==> config.mk <==
export PLATFORM = ihp-sg13g2
export DESIGN_NAME = mem_access_ctrl
export DESIGN_NICKNAME = d
export VERILOG_FILES = /design/src/rtl/arm_mem_pkg.sv /design/src/rtl/mem_wait_counter.sv /design/src/rtl/mem_access_ctrl.sv
export SDC_FILE = /design/constraint.sdc
export NUM_CORES = 1
export LEC_CHECK = 0
export ABC_AREA = 1
export BUFFER_PORTS_ARGS = -buffer_cell sg13g2_buf_2
export CAP_MARGIN = 20
export CORE_ASPECT_RATIO = 0.75
export CORE_UTILIZATION = 51
export CTS_CLUSTER_SIZE = 8
export DETAILED_ROUTE_END_ITERATION = 12
export GPL_ROUTABILITY_DRIVEN = 0
export GPL_TIMING_DRIVEN = 1
export MAX_ROUTING_LAYER = Metal4
export PLACE_DENSITY = 0.83
export SLEW_MARGIN = 15
export SYNTH_ARGS = -nofsm -noshare
export SYNTH_HDL_FRONTEND = slang
export SYNTH_SLANG_ARGS = --single-unit
==> constraint.sdc <==
create_clock -name clk -period 1.1 [get_ports clk]
set_input_delay 0.11 -clock clk [delete_from_list [all_inputs] [get_ports clk]]
set_output_delay 0.11 -clock clk [all_outputs]
set_load 0.005 [all_outputs]
==> src/rtl/arm_mem_pkg.sv <==
// Shared definitions for the MEM-stage data-memory bus.
// Holds the controller state encoding and the default memory map and
// timeout so the data memory and its initiator agree on one layout.
package arm_mem_pkg;

  typedef enum logic [1:0] {
    IDLE = 2'd0,
    BUS  = 2'd1,
    DONE = 2'd2
  } mem_state_t;

  localparam logic [31:0] DEF_BASE_ADDR = 32'd1024;
  localparam int          DEF_DEPTH     = 64;
  localparam int          DEF_TIMEOUT   = 15;

endpackage

==> src/rtl/mem_wait_counter.sv <==
// Bus wait counter for the MEM-stage initiator.
// Ports:
//   clk, rst : clock and synchronous active-high reset
//   clr      : force the count back to zero (has priority over en)
//   en       : advance the count by one this cycle
//   tc       : terminal count, high while the count equals LIMIT-1
module mem_wait_counter #(
  parameter int W     = 4,
  parameter int LIMIT = 15
) (
  input  logic clk,
  input  logic rst,
  input  logic clr,
  input  logic en,
  output logic tc
);

  logic [W-1:0] cnt;

  always_ff @(posedge clk) begin
    if (rst || clr) begin
      cnt <= '0;
    end else if (en) begin
      cnt <= cnt + 1'b1;
    end
  end

  assign tc = (cnt == W'(LIMIT - 1));

endmodule

==> src/rtl/mem_access_ctrl.sv <==
// MEM-stage bus initiator: turns the EX/MEM load/store request into a
// req/ack transaction on the data-memory bus, stalls the pipeline while the
// transaction is open, and reports load data or an access error.
// Ports:
//   clk, rst            : clock, synchronous active-high reset
//   Mem_R_EN, Mem_W_EN  : load / store requested by the instruction in MEM
//   ALU_Res, Val_Rm     : byte address, store data
//   freeze              : pipeline stall (combinational)
//   Data, data_valid    : load result and its one-cycle update pulse
//   mem_err             : one-cycle pulse for a rejected or timed-out access
//   bus_req, bus_we, bus_addr, bus_wdata : initiator side of the bus
//   bus_ack, bus_rdata  : responder completion pulse and read data
module mem_access_ctrl
  import arm_mem_pkg::*;
#(
  parameter logic [31:0] BASE_ADDR = DEF_BASE_ADDR,
  parameter int          DEPTH     = DEF_DEPTH,
  parameter int          AW        = 6,
  parameter int          TIMEOUT   = DEF_TIMEOUT
) (
  input  logic          clk,
  input  logic          rst,
  input  logic          Mem_R_EN,
  input  logic          Mem_W_EN,
  input  logic [31:0]   ALU_Res,
  input  logic [31:0]   Val_Rm,
  output logic          freeze,
  output logic [31:0]   Data,
  output logic          data_valid,
  output logic          mem_err,
  output logic          bus_req,
  output logic          bus_we,
  output logic [AW-1:0] bus_addr,
  output logic [31:0]   bus_wdata,
  input  logic          bus_ack,
  input  logic [31:0]   bus_rdata
);

  localparam int CW = (TIMEOUT > 1) ? $clog2(TIMEOUT) : 1;

  mem_state_t  state;
  logic        op;
  logic        legal;
  logic [31:0] off;
  logic [31:0] idx;
  logic        wait_tc;

  assign op  = Mem_R_EN | Mem_W_EN;
  // Subtraction wraps, so addresses below BASE_ADDR become huge and fail
  // the range test without a separate lower-bound compare.
  assign off = ALU_Res - BASE_ADDR;
  assign idx = {2'b00, off[31:2]};
  assign legal = (off[1:0] == 2'b00) && (idx < 32'(DEPTH)) && !(Mem_R_EN && Mem_W_EN);

  // The stall covers the request cycle itself and every bus cycle; DONE
  // releases it so the pipeline moves the instruction on exactly once.
  assign freeze = ((state == IDLE) && op) || (state == BUS);

  mem_wait_counter #(
    .W     (CW),
    .LIMIT (TIMEOUT)
  ) u_wait (
    .clk (clk),
    .rst (rst),
    .clr (state != BUS),
    .en  (state == BUS),
    .tc  (wait_tc)
  );

  always_ff @(posedge clk) begin
    if (rst) begin
      state      <= IDLE;
      Data       <= '0;
      data_valid <= 1'b0;
      mem_err    <= 1'b0;
      bus_req    <= 1'b0;
      bus_we     <= 1'b0;
      bus_addr   <= '0;
      bus_wdata  <= '0;
    end else begin
      data_valid <= 1'b0;
      mem_err    <= 1'b0;
      case (state)
        IDLE: begin
          if (op) begin
            if (legal) begin
              bus_req   <= 1'b1;
              bus_we    <= Mem_W_EN;
              bus_addr  <= idx[AW-1:0];
              bus_wdata <= Val_Rm;
              state     <= BUS;
            end else begin
              // Rejected access: no bus cycle, error reported in DONE.
              mem_err <= 1'b1;
              state   <= DONE;
            end
          end
        end
        BUS: begin
          // Ack is checked before the terminal count so a last-cycle ack wins.
          if (bus_ack) begin
            bus_req <= 1'b0;
            if (!bus_we) begin
              Data       <= bus_rdata;
              data_valid <= 1'b1;
            end
            state <= DONE;
          end else if (wait_tc) begin
            bus_req <= 1'b0;
            mem_err <= 1'b1;
            state   <= DONE;
          end
        end
        DONE: begin
          state <= IDLE;
        end
        default: begin
          state <= IDLE;
        end
      endcase
    end
  end

endmodule

## Word-level counts from Yosys, hierarchy flattened

Index checks and enable logic that the tools add are counted.

| cells by class | value |
|---|---|
| bitwise logic cells | 4 |
| $add $sub $neg | 2 |
| equality and inequality tests | 6 |
| muxes and demuxes | 16 |
| magnitude comparators | 1 |
| reduce and logical (&&, ||, !) cells | 15 |

Operators with widths:

| cell | number |
|---|---|
| 32-bit by 11-bit subtractor with 32-bit output (second input constant) | 1 |
| 30-bit by 7-bit less-than comparator with 1-bit output (second input constant) | 1 |
| 1-bit 2-to-1 mux | 9 |
| 2-bit 2-to-1 mux | 4 |
| 3-bit AND reduction | 2 |
| 4-bit by 1-bit adder with 4-bit output (second input constant) | 1 |
| 4-bit equality test (second input constant) | 1 |
| 1-bit logical AND | 4 |
| 2-bit logical NOT | 2 |
| 2-bit inequality test (second input constant) | 2 |
| 1-bit one-hot mux with 2 select lines | 2 |
| 2-bit one-hot mux with 2 select lines | 1 |
| 4-bit AND reduction | 1 |
| 3-bit inequality test (second input constant) | 1 |
| 1-bit NOT | 3 |
| 3-bit OR reduction | 1 |
| 2-bit by 1-bit equality test with 1-bit output (second input constant) | 1 |
| 1-bit logical OR | 2 |
| 2-bit by 1-bit inequality test with 1-bit output (second input constant) | 1 |
| 2-bit AND reduction | 1 |
| 2-bit nonzero test | 1 |
| 1-bit logical NOT | 1 |
| 1-bit OR | 1 |

| storage, ports and cells | value |
|---|---|
| flip-flop bits (word level) | 80 |
| logic and storage cells | 53 |
| output and inout bits | 75 |
| input port bits | 101 |

## Logic depth before layout (Yosys ltp)

Gate-level depths: netlist (run 1).

| logic depth | value |
|---|---|
| word-level depth | 7 |
| mapped depth | 10 |
| mapped depth without buffers | 9 |

## Modules after synthesis

From an unflattened synthesis (run 1), not the netlist that was laid out.

| second synthesis, totals | value |
|---|---|
| cell total of the unflattened synthesis | 472 |
| area total of the unflattened synthesis | 7257.6 sq um |

Modules (own cells, without submodules):

| module | area an instance (sq um) | sequential area each (sq um) | cells each | times used |
|---|---|---|---|---|
| mem_access_ctrl | 6871.1 | 3723.1 | 446 | 1 |
| mem_wait_counter | 386.5 | 196.0 | 26 | 1 |

## Least setup slack after synthesis (run 1)

Ideal clock, no wire load.

| timing path | value |
|---|---|
| path kind | reg-to-reg |
| from | register state[1] |
| to | register mem_err |
| cell stages (with the launch flop) | 9 |
| library setup time | 123 ps |
| data arrival time | 817 ps |
| data required time | 977 ps |
| path slack | 160 ps |
| cells stage by stage | dfrbpq_1 -> nor2_1 -> inv_1 -> nor2_1 -> buf_2 -> buf_8 -> buf_8 -> nand2_1 -> a21oi_1 |

| on the way | value |
|---|---|
| longest elaborated chain between the ends | 2 |
| elaborated cells between the ends (all ways) | 3 |

RTL lines:

| what | RTL line | RTL |
|---|---|---|
| from (decl) | mem_access_ctrl.sv:41 | `mem_state_t state;` |
| from (signal assigned) | mem_access_ctrl.sv:72 | `state <= IDLE;` |
| from (signal assigned) | mem_access_ctrl.sv:91 | `state <= BUS;` |
| from (signal assigned) | mem_access_ctrl.sv:95 | `state <= DONE;` |
| 2-bit by 1-bit equality test with 1-bit output or 2-bit logical NOT (tied branches) | mem_access_ctrl.sv:83 | `case (state)` |
| 1-bit one-hot mux with 2 select lines * | mem_access_ctrl.sv:83 |  |
| to (signal assigned) | mem_access_ctrl.sv:75 | `mem_err <= 1'b0;` |
| to (signal assigned) | mem_access_ctrl.sv:82 | `mem_err <= 1'b0;` |
| to (signal assigned) | mem_access_ctrl.sv:94 | `mem_err <= 1'b1;` |
| to (decl) | mem_access_ctrl.sv:30 | `output logic mem_err,` |

Mark *: on every way between the ends. The rest lies on a longest branch, timed or not.
A chain may end at the register's enable or synchronous reset.

## Final worst setup path (run 1)

| timing path | value |
|---|---|
| from | register state[1] |
| to | register bus_wdata[6] |

| on the way | value |
|---|---|
| longest elaborated chain between the ends | 2 |

RTL lines:

| what | RTL line | RTL |
|---|---|---|
| 2-bit logical NOT | mem_access_ctrl.sv:83 |  |
| 3-bit AND reduction (no source line) | -- |  |
| to (signal assigned) | mem_access_ctrl.sv:90 | `bus_wdata <= Val_Rm;` |
| to (decl) | mem_access_ctrl.sv:34 | `output logic [31:0] bus_wdata,` |

No other way between the ends.

==> qor.csv, run 1 <==
stage;metric;value;unit
timing;pins over their fanout limit;1;
place;Buffers on Ports;175;
clock_network;H-tree lvl count;4;
timing;tightest slew margin relative to the limit;93.3;%
floorplanning;floorplan die width;176;µm
floorplanning;tap cell count;0;
routing;DRC violation count after routing;0;
floorplanning;Floorplan Core Area;0.0144;mm²
cells_and_area;Cell Count, Final, Fillers Out;804;
grt;total grt overflow;0;
clock_network;clock buffers created by TritonCTS;17;
clock_network;source-to-sink clock delay at the later pin of the worst-skew pair;290;ps
synth;summed instance area of the synthesized netlist;0.00761;mm²
run;max cap viols;0;
power_and_ir_drop;Worst VDD drop;5.86;mV
power_and_ir_drop;Total Power Consumption;7550;µW
worst_setup_path;CP max FO;7;
floorplanning;Die Y-Extent;141;µm
cells_and_area;sequential cell area;0.00392;mm²
cells_and_area;share of post-route cells with drive strength above 1;35.0;%
min_path;type of the most critical hold path;in -> reg;
status;outcome;complete, but fails checks;
clock_network;CTS sink cnt;80;
status;violations in the final reports;max-fanout violations;
worst_setup_path;WP data required;1280;ps
floorplanning;effective utilization at floorplan;53.0;%
worst_setup_path;critical path data arrival time;1210;ps
clock_network;clock root buffer;sg13g2_buf_8;
power_and_ir_drop;cell area power density;687;mW/mm²
synth;synthesized flop and latch total;80;
place;number of instances in the placed design;784;
power_and_ir_drop;cell internal pwr;6360;µW
grt;global-route wire length before repair;28.7;mm
routing;initial DRC count;239;
cells_and_area;fraction of the core area covered by cells at the end of the flow;76.5;%
timing;final slew viol count;0;
floorplanning;total die area;0.0248;mm²
routing;drt via density;5.14;
cells_and_area;area taken by multi-input logic gates;0.00273;mm²
power_and_ir_drop;Net Sw Frac;15.7;%
timing;worst hold slack;21.4;ps
routing;Routed Antenna Nets;0;
synth;area share of the leading cell type in the synthesized netlist;51.5;%
power_and_ir_drop;sequential fraction of design power;52.4;%
synth;syn_area_per_cell;15.4;µm²
floorplanning;FP Rows;27;
cells_and_area;count of nets after finishing;907;
place;post-detail-place hpwl;14.9;mm
synth;sequential element share of the synthesized area;51.5;%
timing;setup-violating endpoint count in the final report;0;
grt;overall fraction of global-route tracks in use;14.1;%
worst_setup_path;type of destination of the critical path;flip-flop;
timing;maximum clock skew at final layout;6.45;ps
synth;Syn Inst Count;495;
floorplanning;IO Count;176;
synth;YS warnings;1;
cells_and_area;antenna diode count;0;
timing;Final Hold Violating Endpoints;0;
grt;largest net degree at the start of global routing;17;
worst_setup_path;reg-to-reg setup timing slack;60;ps
timing;Max Clk Rate;966;MHz
power_and_ir_drop;Leakage;0.299;µW
timing;total negative slack;0;ps
worst_setup_path;WS Path Type;reg -> reg;
clock_network;CTS tree;done;
cells_and_area;fill count;626;
cells_and_area;area growth from synthesis to layout;44.4;%
routing;Metal4 Wirelength;680;µm
synth;distinct cell type count of the synthesized netlist;26;
grt;number of antenna violations at the first check in global routing;0;
clock_network;clock edge transition at the registers on the reported setup and hold paths;30;ps
routing;aggregate routed wire length;18.7;mm
routing;Wirelength per Cell;23.3;µm
worst_setup_path;startpoint kind of the worst setup timing path;flip-flop;
routing;total length of routed Metal3 wires;7.13;mm
synth;cell types with the largest area share after synthesis;sg13g2_dfrbpq_1 52%, sg13g2_a21oi_1 6.6%, sg13g2_inv_1 5.9%;
timing;Period minus WS final;1040;ps
routing;Via Count;4133;
clock_network;CTS max path bufs;2;
power_and_ir_drop;clock network fraction of design power;41.2;%
power_and_ir_drop;share of power burned in combinational logic;6.4;%
routing;First-pass DRT Iterations;6;
timing;share of the cycle needed by the critical path after routing;94.1;%
routing;wire length the detailed router placed on Metal2;10.9;mm
synth;cell accounting for the most synthesized area;sg13g2_dfrbpq_1;
grt;via count of the first global-routing pass;4236;
power_and_ir_drop;power spent charging and discharging nets;1190;µW
timing;slew at the pin closest to its max-slew limit;167;ps
registers in the layout (all words and copies together) (netlist names):
name	cells
u_wait.cnt	4
state	2
mem_err	1
bus_we	1
Data	32
bus_req	1
data_valid	1
bus_wdata	32
bus_addr	6
stage by stage:
stage          cell area, µm²  setup WS, ps
5_1_grt                 11000         -21.0
6_report                11000          64.7
2_1_floorplan            8180           160
4_1_cts                 10900          1.10
3_5_place_dp            10200         -82.7
3_3_place_gp            10200         -16.8
cell usage after synthesis:
cell / n
sg13g2_or2_1: 1
sg13g2_nor2b_1: 3
sg13g2_a21o_1: 1
sg13g2_nand3b_1: 1
sg13g2_nand2b_1: 2
sg13g2_a21oi_2: 20
sg13g2_nand4_1: 1
sg13g2_buf_8: 10
sg13g2_nor2b_2: 1
sg13g2_nor2_2: 22
sg13g2_dfrbpq_1: 80
sg13g2_nor3_2: 1
sg13g2_a21oi_1: 55
sg13g2_buf_16: 3
sg13g2_and3_1: 1
sg13g2_tiehi: 1
sg13g2_inv_1: 82
sg13g2_nand3_1: 44
sg13g2_nor3_1: 5
sg13g2_nand2_1: 58
sg13g2_buf_2: 8
sg13g2_o21ai_1: 34
sg13g2_xnor2_1: 1
sg13g2_nand2_2: 1
sg13g2_buf_1: 11
sg13g2_nor2_1: 48
worst max-delay path, cell delays in order (launching register included):
cell and delay [ps]:
sg13g2_dfrbpq_2 200, sg13g2_nor2_2 70, sg13g2_inv_1 60, sg13g2_nor2_2 80, sg13g2_buf_8 110, sg13g2_buf_8 80, sg13g2_buf_2 100, sg13g2_nand3_1 130
sg13g2_nand2_2 60, sg13g2_nor2_2 30
cell usage in the layout, fill, tap and decap left out, types with 2 or more instances in the layout:
cell and n:
sg13g2_buf_2 185, sg13g2_inv_1 81, sg13g2_tiehi 80, sg13g2_dfrbpq_1 79, sg13g2_nand2_1 57, sg13g2_a21oi_1 55, sg13g2_nor2_1 46, sg13g2_nand3_1 44
sg13g2_o21ai_1 34, sg13g2_buf_1 30, sg13g2_nor2_2 24, sg13g2_a21oi_2 20, sg13g2_buf_8 19, sg13g2_buf_16 18, sg13g2_buf_4 8, sg13g2_nor3_1 5
sg13g2_nor2b_1 3, sg13g2_nand2_2 2, sg13g2_dlygate4sd3_1 2
per-layer routing:
layer   GRT usage (%)  part of all wire [%]  vias to the layer above
Metal1              -                     -                     2170
Metal2           28.6                    58                     1861
Metal3           13.9                    38                      102
Metal4              0                   3.6                        0
Metal5              -                     0                        -
final timing paths:
kind,to,startpoint,depth (start not counted)
worst min register to register,Data[4],Data[4],2
worst max register to register,bus_wdata[6],state[1],9
worst max-delay path,bus_wdata[6],state[1],9
worst min-delay path,Data[4],bus_rdata[4],3
power groups by stage:
stage          clock network (µW)  logic [µW]  registers [µW]
6_report                     3110         485            3950
5_1_grt                      3270         528            3950
4_1_cts                      3150         467            3950
3_5_place_dp                    0         457            3990
3_3_place_gp                    0         441            3990
2_1_floorplan                   0         206            3990
cells by family after synthesis:
family	after synthesis	synth area share [%]
AO/OA/AOI/OAI	110	14.6
flip-flops	80	51.5
other	1	0.0954
AND/OR/NAND/NOR	189	20.8
XOR/XNOR	1	0.191
buffers and inverters	114	12.8
cell type report:
class	instances	area share [%]
multi-input cells	300	24.8
flip-flops and latches	80	35.7
tie cells	80	5.29
inverters	82	4.08
repair buffers	245	23.3
clock buffers	17	6.82
what timing repair did:
item | CTS | global route
resized for setup | 1 | 8
cloned | 0 | 0
setup buffers | 0 | 1
pin swaps | 0 | 2
endpoints found under the setup margin | 4 | 34
hold buffers | 1 | 1
endpoints found under the hold margin | 3 | 1
(Power assumes the default switching activity.)
==> run 2, diff against run 1 <==
--- a/config.mk
+++ b/config.mk
@@ -7,16 +7,17 @@
 export LEC_CHECK = 0
 export ABC_AREA = 1
 export BUFFER_PORTS_ARGS = -buffer_cell sg13g2_buf_2
-export CAP_MARGIN = 20
 export CORE_ASPECT_RATIO = 0.75
-export CORE_UTILIZATION = 51
+export CORE_UTILIZATION = 50
 export CTS_CLUSTER_SIZE = 8
 export DETAILED_ROUTE_END_ITERATION = 12
 export GPL_ROUTABILITY_DRIVEN = 0
 export GPL_TIMING_DRIVEN = 1
 export MAX_ROUTING_LAYER = Metal4
-export PLACE_DENSITY = 0.83
+export PLACE_DENSITY = 0.82
+export REMOVE_ABC_BUFFERS = 1
 export SLEW_MARGIN = 15
 export SYNTH_ARGS = -nofsm -noshare
 export SYNTH_HDL_FRONTEND = slang
+export SYNTH_HIERARCHICAL = 1
 export SYNTH_SLANG_ARGS = --single-unit
==> qor.csv, run 2 <==
stage;metric;value;unit;change
status;outcome;complete, but fails checks;;
status;violations in the final reports;max-fanout violations;;
synth;sequential element share of the synthesized area;54.0;%;+2.5 points
timing;final slew viol count;0;;unchanged
clock_network;CTS tree;done;;
grt;global-route wire length before repair;27.1;mm;-5.5%
clock_network;source-to-sink clock delay at the later pin of the worst-skew pair;290;ps;about the same
clock_network;H-tree lvl count;4;;unchanged
synth;most common library cells after synthesis;80 x sg13g2_dfrbpq_1, 72 x sg13g2_a21oi_1, 70 x sg13g2_nor2_1;;
timing;Max Clk Rate;966;MHz;about the same
floorplanning;IO Count;176;;unchanged
run;max cap viols;0;;unchanged
worst_setup_path;startpoint kind of the worst setup timing path;flip-flop;;
grt;overall fraction of global-route tracks in use;13.6;%;-0.49 points
synth;Syn Inst Count;472;;-4.6%
synth;most instantiated library cell after synthesis;sg13g2_dfrbpq_1;;
routing;initial DRC count;249;;+4.2%
timing;share of the cycle needed by the critical path after routing;94.1;%;about the same
routing;Via Count;4049;;-2.0%
worst_setup_path;critical path data arrival time;1200;ps;about the same
timing;Final Hold Violating Endpoints;0;;unchanged
min_path;Hold Path Stages;3;;unchanged
cells_and_area;area growth from synthesis to layout;46.9;%;
timing;setup-violating endpoint count in the final report;0;;unchanged
floorplanning;Floorplan Core Area;0.0142;mm²;-1.4%
power_and_ir_drop;cell area power density;699;mW/mm²;+1.7%
grt;number of antenna violations at the first check in global routing;0;;unchanged
place;post-detail-place hpwl;14.2;mm;-4.9%
synth;YS warnings;4;;+3
worst_setup_path;WS Path Type;reg -> reg;;
cells_and_area;share of post-route cells with drive strength above 1;31.4;%;-3.6 points
routing;Routed Antenna Nets;0;;unchanged
worst_setup_path;critical path's slowest cell;sg13g2_dfrbpq_2;;
place;number of instances in the placed design;757;;-3.4%
timing;fin worst setup slack;64.6;ps;-0.147 ps
grt;largest net degree at the start of global routing;17;;unchanged
worst_setup_path;number of gates on the worst path with buffers counted;8;;-1
floorplanning;FP Rows;27;;unchanged
routing;drt via density;5.20;;+1.2%
worst_setup_path;Worst path max stage delay;190;ps;about the same
timing;maximum clock skew at final layout;3.55;ps;-2.90 ps
place;setup slack after placement;-60.9;ps;+21.8 ps
power_and_ir_drop;Leakage;0.297;µW;-0.75%
routing;DRC violation count after routing;0;;unchanged
worst_setup_path;CP max FO;8;;+1
synth;cell accounting for the most synthesized area;sg13g2_dfrbpq_1;;
worst_setup_path;logic depth of the worst register-to-register path;8;;-1
place;Buffers on Ports;175;;unchanged
worst_setup_path;type of destination of the critical path;flip-flop;;
synth;flip-flop cell with the highest count after synthesis;sg13g2_dfrbpq_1;;
synth;syn_area_per_cell;15.4;µm²;about the same
routing;Metal4 Wirelength;568;µm;-16%
worst_setup_path;sum of buffers and inverters on the critical path;4;;unchanged
clock_network;CTS max path bufs;2;;unchanged
floorplanning;tap cell count;0;;unchanged
clock_network;clock buffers created by TritonCTS;17;;unchanged
cells_and_area;antenna diode count;0;;unchanged
timing;tightest slew margin relative to the limit;93.1;%;-0.21 points
floorplanning;effective utilization at floorplan;51.3;%;-1.7 points
synth;synthesized flop and latch total;80;;unchanged
worst_setup_path;critical path, cell by cell;inv_2 > nor2_2 > nand3_1 > buf_4 > buf_4 > buf_4 > o21ai_1 > a21oi_1;;
routing;First-pass DRT Iterations;4;;-2
routing;wire length the detailed router placed on Metal2;10.4;mm;-5.1%
cells_and_area;commonest cells after routing, fill and taps aside;188 x sg13g2_buf_2, 80 x sg13g2_tiehi, 78 x sg13g2_dfrbpq_1;;
timing;slew at the pin closest to its max-slew limit;172;ps;+5.24 ps
worst_setup_path;Most common cell on crit path;sg13g2_buf_4;;
timing;pins over their fanout limit;1;;unchanged
floorplanning;total die area;0.0243;mm²;-2.1%
floorplanning;floorplan die width;174;µm;-1.1%
timing;Period minus WS final;1040;ps;+0.147 ps
routing;total length of routed Metal3 wires;6.57;mm;-7.7%
cells_and_area;count of nets after finishing;881;;-2.9%
clock_network;clock edge transition at the registers on the reported setup and hold paths;30;ps;about the same
synth;distinct cell type count of the synthesized netlist;23;;-12%
worst_setup_path;cell family with the largest share of critical-path delay;buffers and inverters;;
min_path;type of the most critical hold path;in -> reg;;
grt;total grt overflow;0;;unchanged
power_and_ir_drop;Worst VDD drop;8.36;mV;+43%
routing;aggregate routed wire length;17.5;mm;-6.5%
floorplanning;Die Y-Extent;139;µm;-1.0%
synth;summed instance area of the synthesized netlist;0.00726;mm²;-4.6%
cells_and_area;most common cell after layout, fill and taps aside;sg13g2_buf_2;;
cells_and_area;Cell Count, Final, Fillers Out;778;;-3.2%
clock_network;CTS sink cnt;80;;unchanged
synth;area share of the leading cell type in the synthesized netlist;54.0;%;+2.5 points
synth;cell types with the largest area share after synthesis;sg13g2_dfrbpq_1 54%, sg13g2_a21oi_1 9.0%, sg13g2_nor2_1 7.0%;;
clock_network;clock root buffer;sg13g2_buf_8;;
cells_and_area;biggest regs;Data x32, bus_wdata x32, bus_addr x6;;
routing;Wirelength per Cell;22.5;µm;-3.4%
grt;via count of the first global-routing pass;4065;;-4.0%
worst_setup_path;WP data required;1270;ps;about the same
## run 2: repair_timing
| action | CTS | global route |
|---|---|---|
| setup buffers | 0 | 2 |
| pin swaps | 1 | 3 |
| endpoints found under the hold margin | 5 | 0 |
| gates resized for setup | 5 | 15 |
| hold buffers | 2 | 0 |
| gates cloned | 0 | 0 |
| setup endpoints to repair | 11 | 45 |
## run 2: layout make-up
class | instances | area, µm²
flip-flops and latches | 80 | 3920
multi-input cells | 304 | 2680
tie cells | 80 | 581
inverters | 56 | 310
fillers | 644 | 3490
clock buffers | 17 | 749
repair buffers | 241 | 2420
## run 2: worst min-delay path, stage by stage
cell and delay [ps]:
sg13g2_buf_2 60, sg13g2_o21ai_1 90, sg13g2_a21oi_1 30
## run 2: cells by family after synthesis
kind of cell           Yosys count  share of synthesized area [%]
other                            2                          0.200
flip-flops                      80                           54.0
buffers and inverters           86                           8.93
AO/OA/AOI/OAI                  107                           13.4
AND/OR/NAND/NOR                197                           23.4
## run 2: path summary, 6_finish.rpt
check,slack (ps),from,endpoint
min reg2reg,290,bus_wdata[27],bus_wdata[27]
min,20,bus_rdata[26],Data[26]
max reg2reg,60,state[0],Data[4]
max,60,state[0],Data[4]
## run 2: per-layer routing
metal / global-route usage (%) / up-vias / share of wire [%]
Metal5: - / - / 0
Metal4: 0.0569 / 0 / 3.2
Metal3: 13.2 / 102 / 38
Metal2: 27.8 / 1840 / 59
Metal1: - / 2107 / -
## run 2: power breakdown
| part | total [µW] | switching [µW] | internal (µW) |
|---|---|---|---|
| sequential | 3950 | 3.76 | 3950 |
| combinational | 421 | 208 | 213 |
| clock | 3080 | 904 | 2170 |
## run 2: stage by stage
stage | utilization, % | instance area, µm² | hold slack (ps) | total power, µW | TNS [ps]
global route | 75.3 | 10700 | 7.57 | 7650 | -48.8
CTS | 74.8 | 10600 | 3.59 | 7480 | -8.56
finish | 75.3 | 10700 | 23.1 | 7450 | 0
detailed placement | 69.1 | 9790 | 278 | 4390 | -463
global placement | 69.0 | 9770 | 274 | 4370 | 0
floorplan | - | 7480 | 163 | 4160 | -48160
==> run 3, diff against run 2 <==
--- a/config.mk
+++ b/config.mk
@@ -8,13 +8,13 @@
 export ABC_AREA = 1
 export BUFFER_PORTS_ARGS = -buffer_cell sg13g2_buf_2
 export CORE_ASPECT_RATIO = 0.75
-export CORE_UTILIZATION = 50
+export CORE_UTILIZATION = 54
 export CTS_CLUSTER_SIZE = 8
 export DETAILED_ROUTE_END_ITERATION = 12
 export GPL_ROUTABILITY_DRIVEN = 0
 export GPL_TIMING_DRIVEN = 1
 export MAX_ROUTING_LAYER = Metal4
-export PLACE_DENSITY = 0.82
+export PLACE_DENSITY = 0.88
 export REMOVE_ABC_BUFFERS = 1
 export SLEW_MARGIN = 15
 export SYNTH_ARGS = -nofsm -noshare
==> constraint.sdc (replaced) <==
create_clock -name clk -period 1.25 [get_ports clk]
set_input_delay 0.125 -clock clk [delete_from_list [all_inputs] [get_ports clk]]
set_output_delay 0.125 -clock clk [all_outputs]
set_load 0.005 [all_outputs]
==> qor.csv, run 3 (synthesis gave the netlist of run 2 again) <==
stage;metric;value;unit;change
worst_setup_path;reg-to-reg setup timing slack;150;ps;+80 ps
worst_setup_path;type of destination of the critical path;flip-flop;;
worst_setup_path;startpoint kind of the worst setup timing path;flip-flop;;
routing;Wirelength per Cell;22.7;µm;+0.66%
timing;pins over their fanout limit;1;;unchanged
worst_setup_path;WS Path Type;reg -> reg;;
timing;RSZ-0062 raised after global routing;no;;
worst_setup_path;CP max FO;8;;unchanged
worst_setup_path;worst setup path startpoint;state[1];;
status;outcome;complete, but fails checks;;
floorplanning;Die Y-Extent;135;µm;-2.8%
routing;drt via density;5.12;;-1.6%
place;Buffers on Ports;175;;unchanged
timing;tightest slew margin relative to the limit;92.7;%;-0.47 points
power_and_ir_drop;Leakage;0.245;µW;-17%
clock_network;clock edge transition at the registers on the reported setup and hold paths;30;ps;about the same
worst_setup_path;WP data required;1460;ps;+190 ps
grt;total grt overflow;0;;unchanged
clock_network;post-CTS resize count;0;;-5
grt;number of antenna violations at the first check in global routing;0;;unchanged
cells_and_area;area growth from synthesis to layout;44.4;%;
floorplanning;floorplan die width;169;µm;-3.0%
power_and_ir_drop;Worst VDD drop;4.57;mV;-45%
min_path;type of the most critical hold path;in -> reg;;
clock_network;source-to-sink clock delay at the later pin of the worst-skew pair;330;ps;+40 ps
worst_setup_path;Critical Path End;bus_wdata[17];;
worst_setup_path;critical path data arrival time;1310;ps;+110 ps
routing;Metal4 Wirelength;643;µm;+13%
clock_network;CTS max path bufs;2;;unchanged
timing;Final Hold Violating Endpoints;0;;unchanged
worst_setup_path;R2R Path Start;state[1];;
routing;Via Count;4063;;+0.35%
routing;initial DRC count;281;;+13%
routing;total length of routed Metal3 wires;6.72;mm;+2.3%
timing;slew at the pin closest to its max-slew limit;184;ps;+11.7 ps
timing;share of the cycle needed by the critical path after routing;88.1;%;-6.0 points
grt;largest net degree at the start of global routing;17;;unchanged
cells_and_area;antenna diode count;0;;unchanged
worst_setup_path;endpoint of the worst register-to-register path;bus_wdata[17];;
clock_network;H-tree lvl count;4;;unchanged
cells_and_area;commonest cells after routing, fill and taps aside;186 x sg13g2_buf_2, 80 x sg13g2_dfrbpq_1, 80 x sg13g2_tiehi;;
cells_and_area;area of all placed cells without fillers;0.0105;mm²;-1.7%
routing;First-pass DRT Iterations;4;;unchanged
floorplanning;effective utilization at floorplan;55.3;%;+4.1 points
floorplanning;FP Rows;26;;-3.7%
cells_and_area;count of nets after finishing;896;;+1.7%
clock_network;CTS tree;done;;
floorplanning;IO Count;176;;unchanged
floorplanning;Floorplan Core Area;0.0131;mm²;-7.4%
power_and_ir_drop;clock network fraction of design power;29.0;%;-12 points
routing;Routed Antenna Nets;0;;unchanged
grt;via count of the first global-routing pass;4155;;+2.2%
timing;maximum clock skew at final layout;2.33;ps;-1.21 ps
timing;final slew viol count;0;;unchanged
worst_setup_path;logic depth of the worst register-to-register path;8;;unchanged
clock_network;count of hold buffers inserted by post-cts repair;21;;+19
power_and_ir_drop;cell internal pwr;4660;µW;-26%
grt;global-route wire length before repair;27.4;mm;+0.90%
power_and_ir_drop;Total Power Consumption;5480;µW;-26%
clock_network;clock root buffer;sg13g2_buf_4;;
cells_and_area;most common cell after layout, fill and taps aside;sg13g2_buf_2;;
timing;Max Clk Rate;908;MHz;-6.0%
power_and_ir_drop;share of power burned in combinational logic;7.6;%;+2.0 points
place;post-detail-place hpwl;14.3;mm;+0.80%
timing;Period minus WS final;1100;ps;+66.1 ps
cells_and_area;biggest regs;Data x32, bus_wdata x32, bus_addr x6;;
power_and_ir_drop;power spent charging and discharging nets;822;µW;-26%
timing;setup-violating endpoint count in the final report;0;;unchanged
power_and_ir_drop;sequential fraction of design power;63.4;%;+10 points
clock_network;setup repair bufs after CTS;0;;unchanged
power_and_ir_drop;Net Sw Frac;15.0;%;+0.032 points
routing;DRC violation count after routing;0;;unchanged
clock_network;clock buffers created by TritonCTS;17;;unchanged
routing;aggregate routed wire length;18.0;mm;+2.6%
floorplanning;tap cell count;0;;unchanged
grt;overall fraction of global-route tracks in use;14.7;%;+1.1 points
clock_network;CTS sink cnt;80;;unchanged
power_and_ir_drop;cell area power density;523;mW/mm²;-25%
routing;wire length the detailed router placed on Metal2;10.6;mm;+2.2%
place;instance area after placement;0.00968;mm²;-1.1%
run;max cap viols;0;;unchanged
status;violations in the final reports;max-fanout violations;;
cells_and_area;share of post-route cells with drive strength above 1;28.6;%;-2.7 points
floorplanning;total die area;0.0229;mm²;-5.8%
==> run 3: worst min path at each step <==
| stage | startpoint | to | slack (ps) | cells past startpoint |
|---|---|---|---|---|
| floorplan | rst | state[0] | 180 | 1 |
| global placement | bus_wdata[6] | bus_wdata[6] | 270 | 2 |
| detailed placement | bus_wdata[4] | bus_wdata[4] | 280 | 2 |
| CTS | bus_rdata[31] | Data[31] | 0.7 | 3 |
| global route | bus_rdata[4] | Data[4] | 1 | 3 |
| finish | bus_rdata[4] | Data[4] | 20 | 3 |
==> run 3: stage by stage <==
stage | setup slack, ps | std cells | utilization [%] | setup TNS (ps) | hold WS, ps
floorplan | -838 | 520 | - | -37800 | 178
global placement | 76.7 | 751 | 73.8 | 0 | 274
detailed placement | 37.9 | 751 | 73.8 | 0 | 277
CTS | 147 | 789 | 79.4 | 0 | 0.700
global route | 64.2 | 793 | 79.9 | 0 | 1.22
finish | 149 | 793 | 79.9 | 0 | 18.2
==> run 3: cell type report <==
| type | instances | area (µm²) |
|---|---|---|
| Sequential cell | 80 | 3920 |
| Multi-Input combinational cell | 304 | 2680 |
| Fill cell | 524 | 2630 |
| Timing Repair Buffer | 256 | 2610 |
| Tie cell | 80 | 581 |
| Clock buffer | 17 | 392 |
| Inverter | 56 | 308 |
==> run 3: power by group through the flow <==
stage	registers [µW]	clock network [µW]	logic (µW)
after detailed placement	3510	0	354
after CTS	3470	1620	396
after floorplan	3510	0	149
final	3470	1590	418
after global placement	3510	0	340
after global routing	3470	1720	454
==> run 3: worst max-delay path, cell delays in order (launching register included) <==
cell             delay [ps]
sg13g2_dfrbpq_1         200
sg13g2_nor2_1            90
sg13g2_nand2_1          120
sg13g2_inv_2            130
sg13g2_buf_4            160
sg13g2_buf_8             90
sg13g2_nand3b_1         100
sg13g2_nand2_1           50
sg13g2_nor2_1            40
==> run 3: routing by layer <==
metal / vias up / GRT usage (%) / share of wire, %
Metal1: 2137 / - / -
Metal2: 1815 / 30.0 / 59
Metal3: 111 / 14.2 / 37
Metal4: 0 / 0.0826 / 3.6
Metal5: - / - / 0
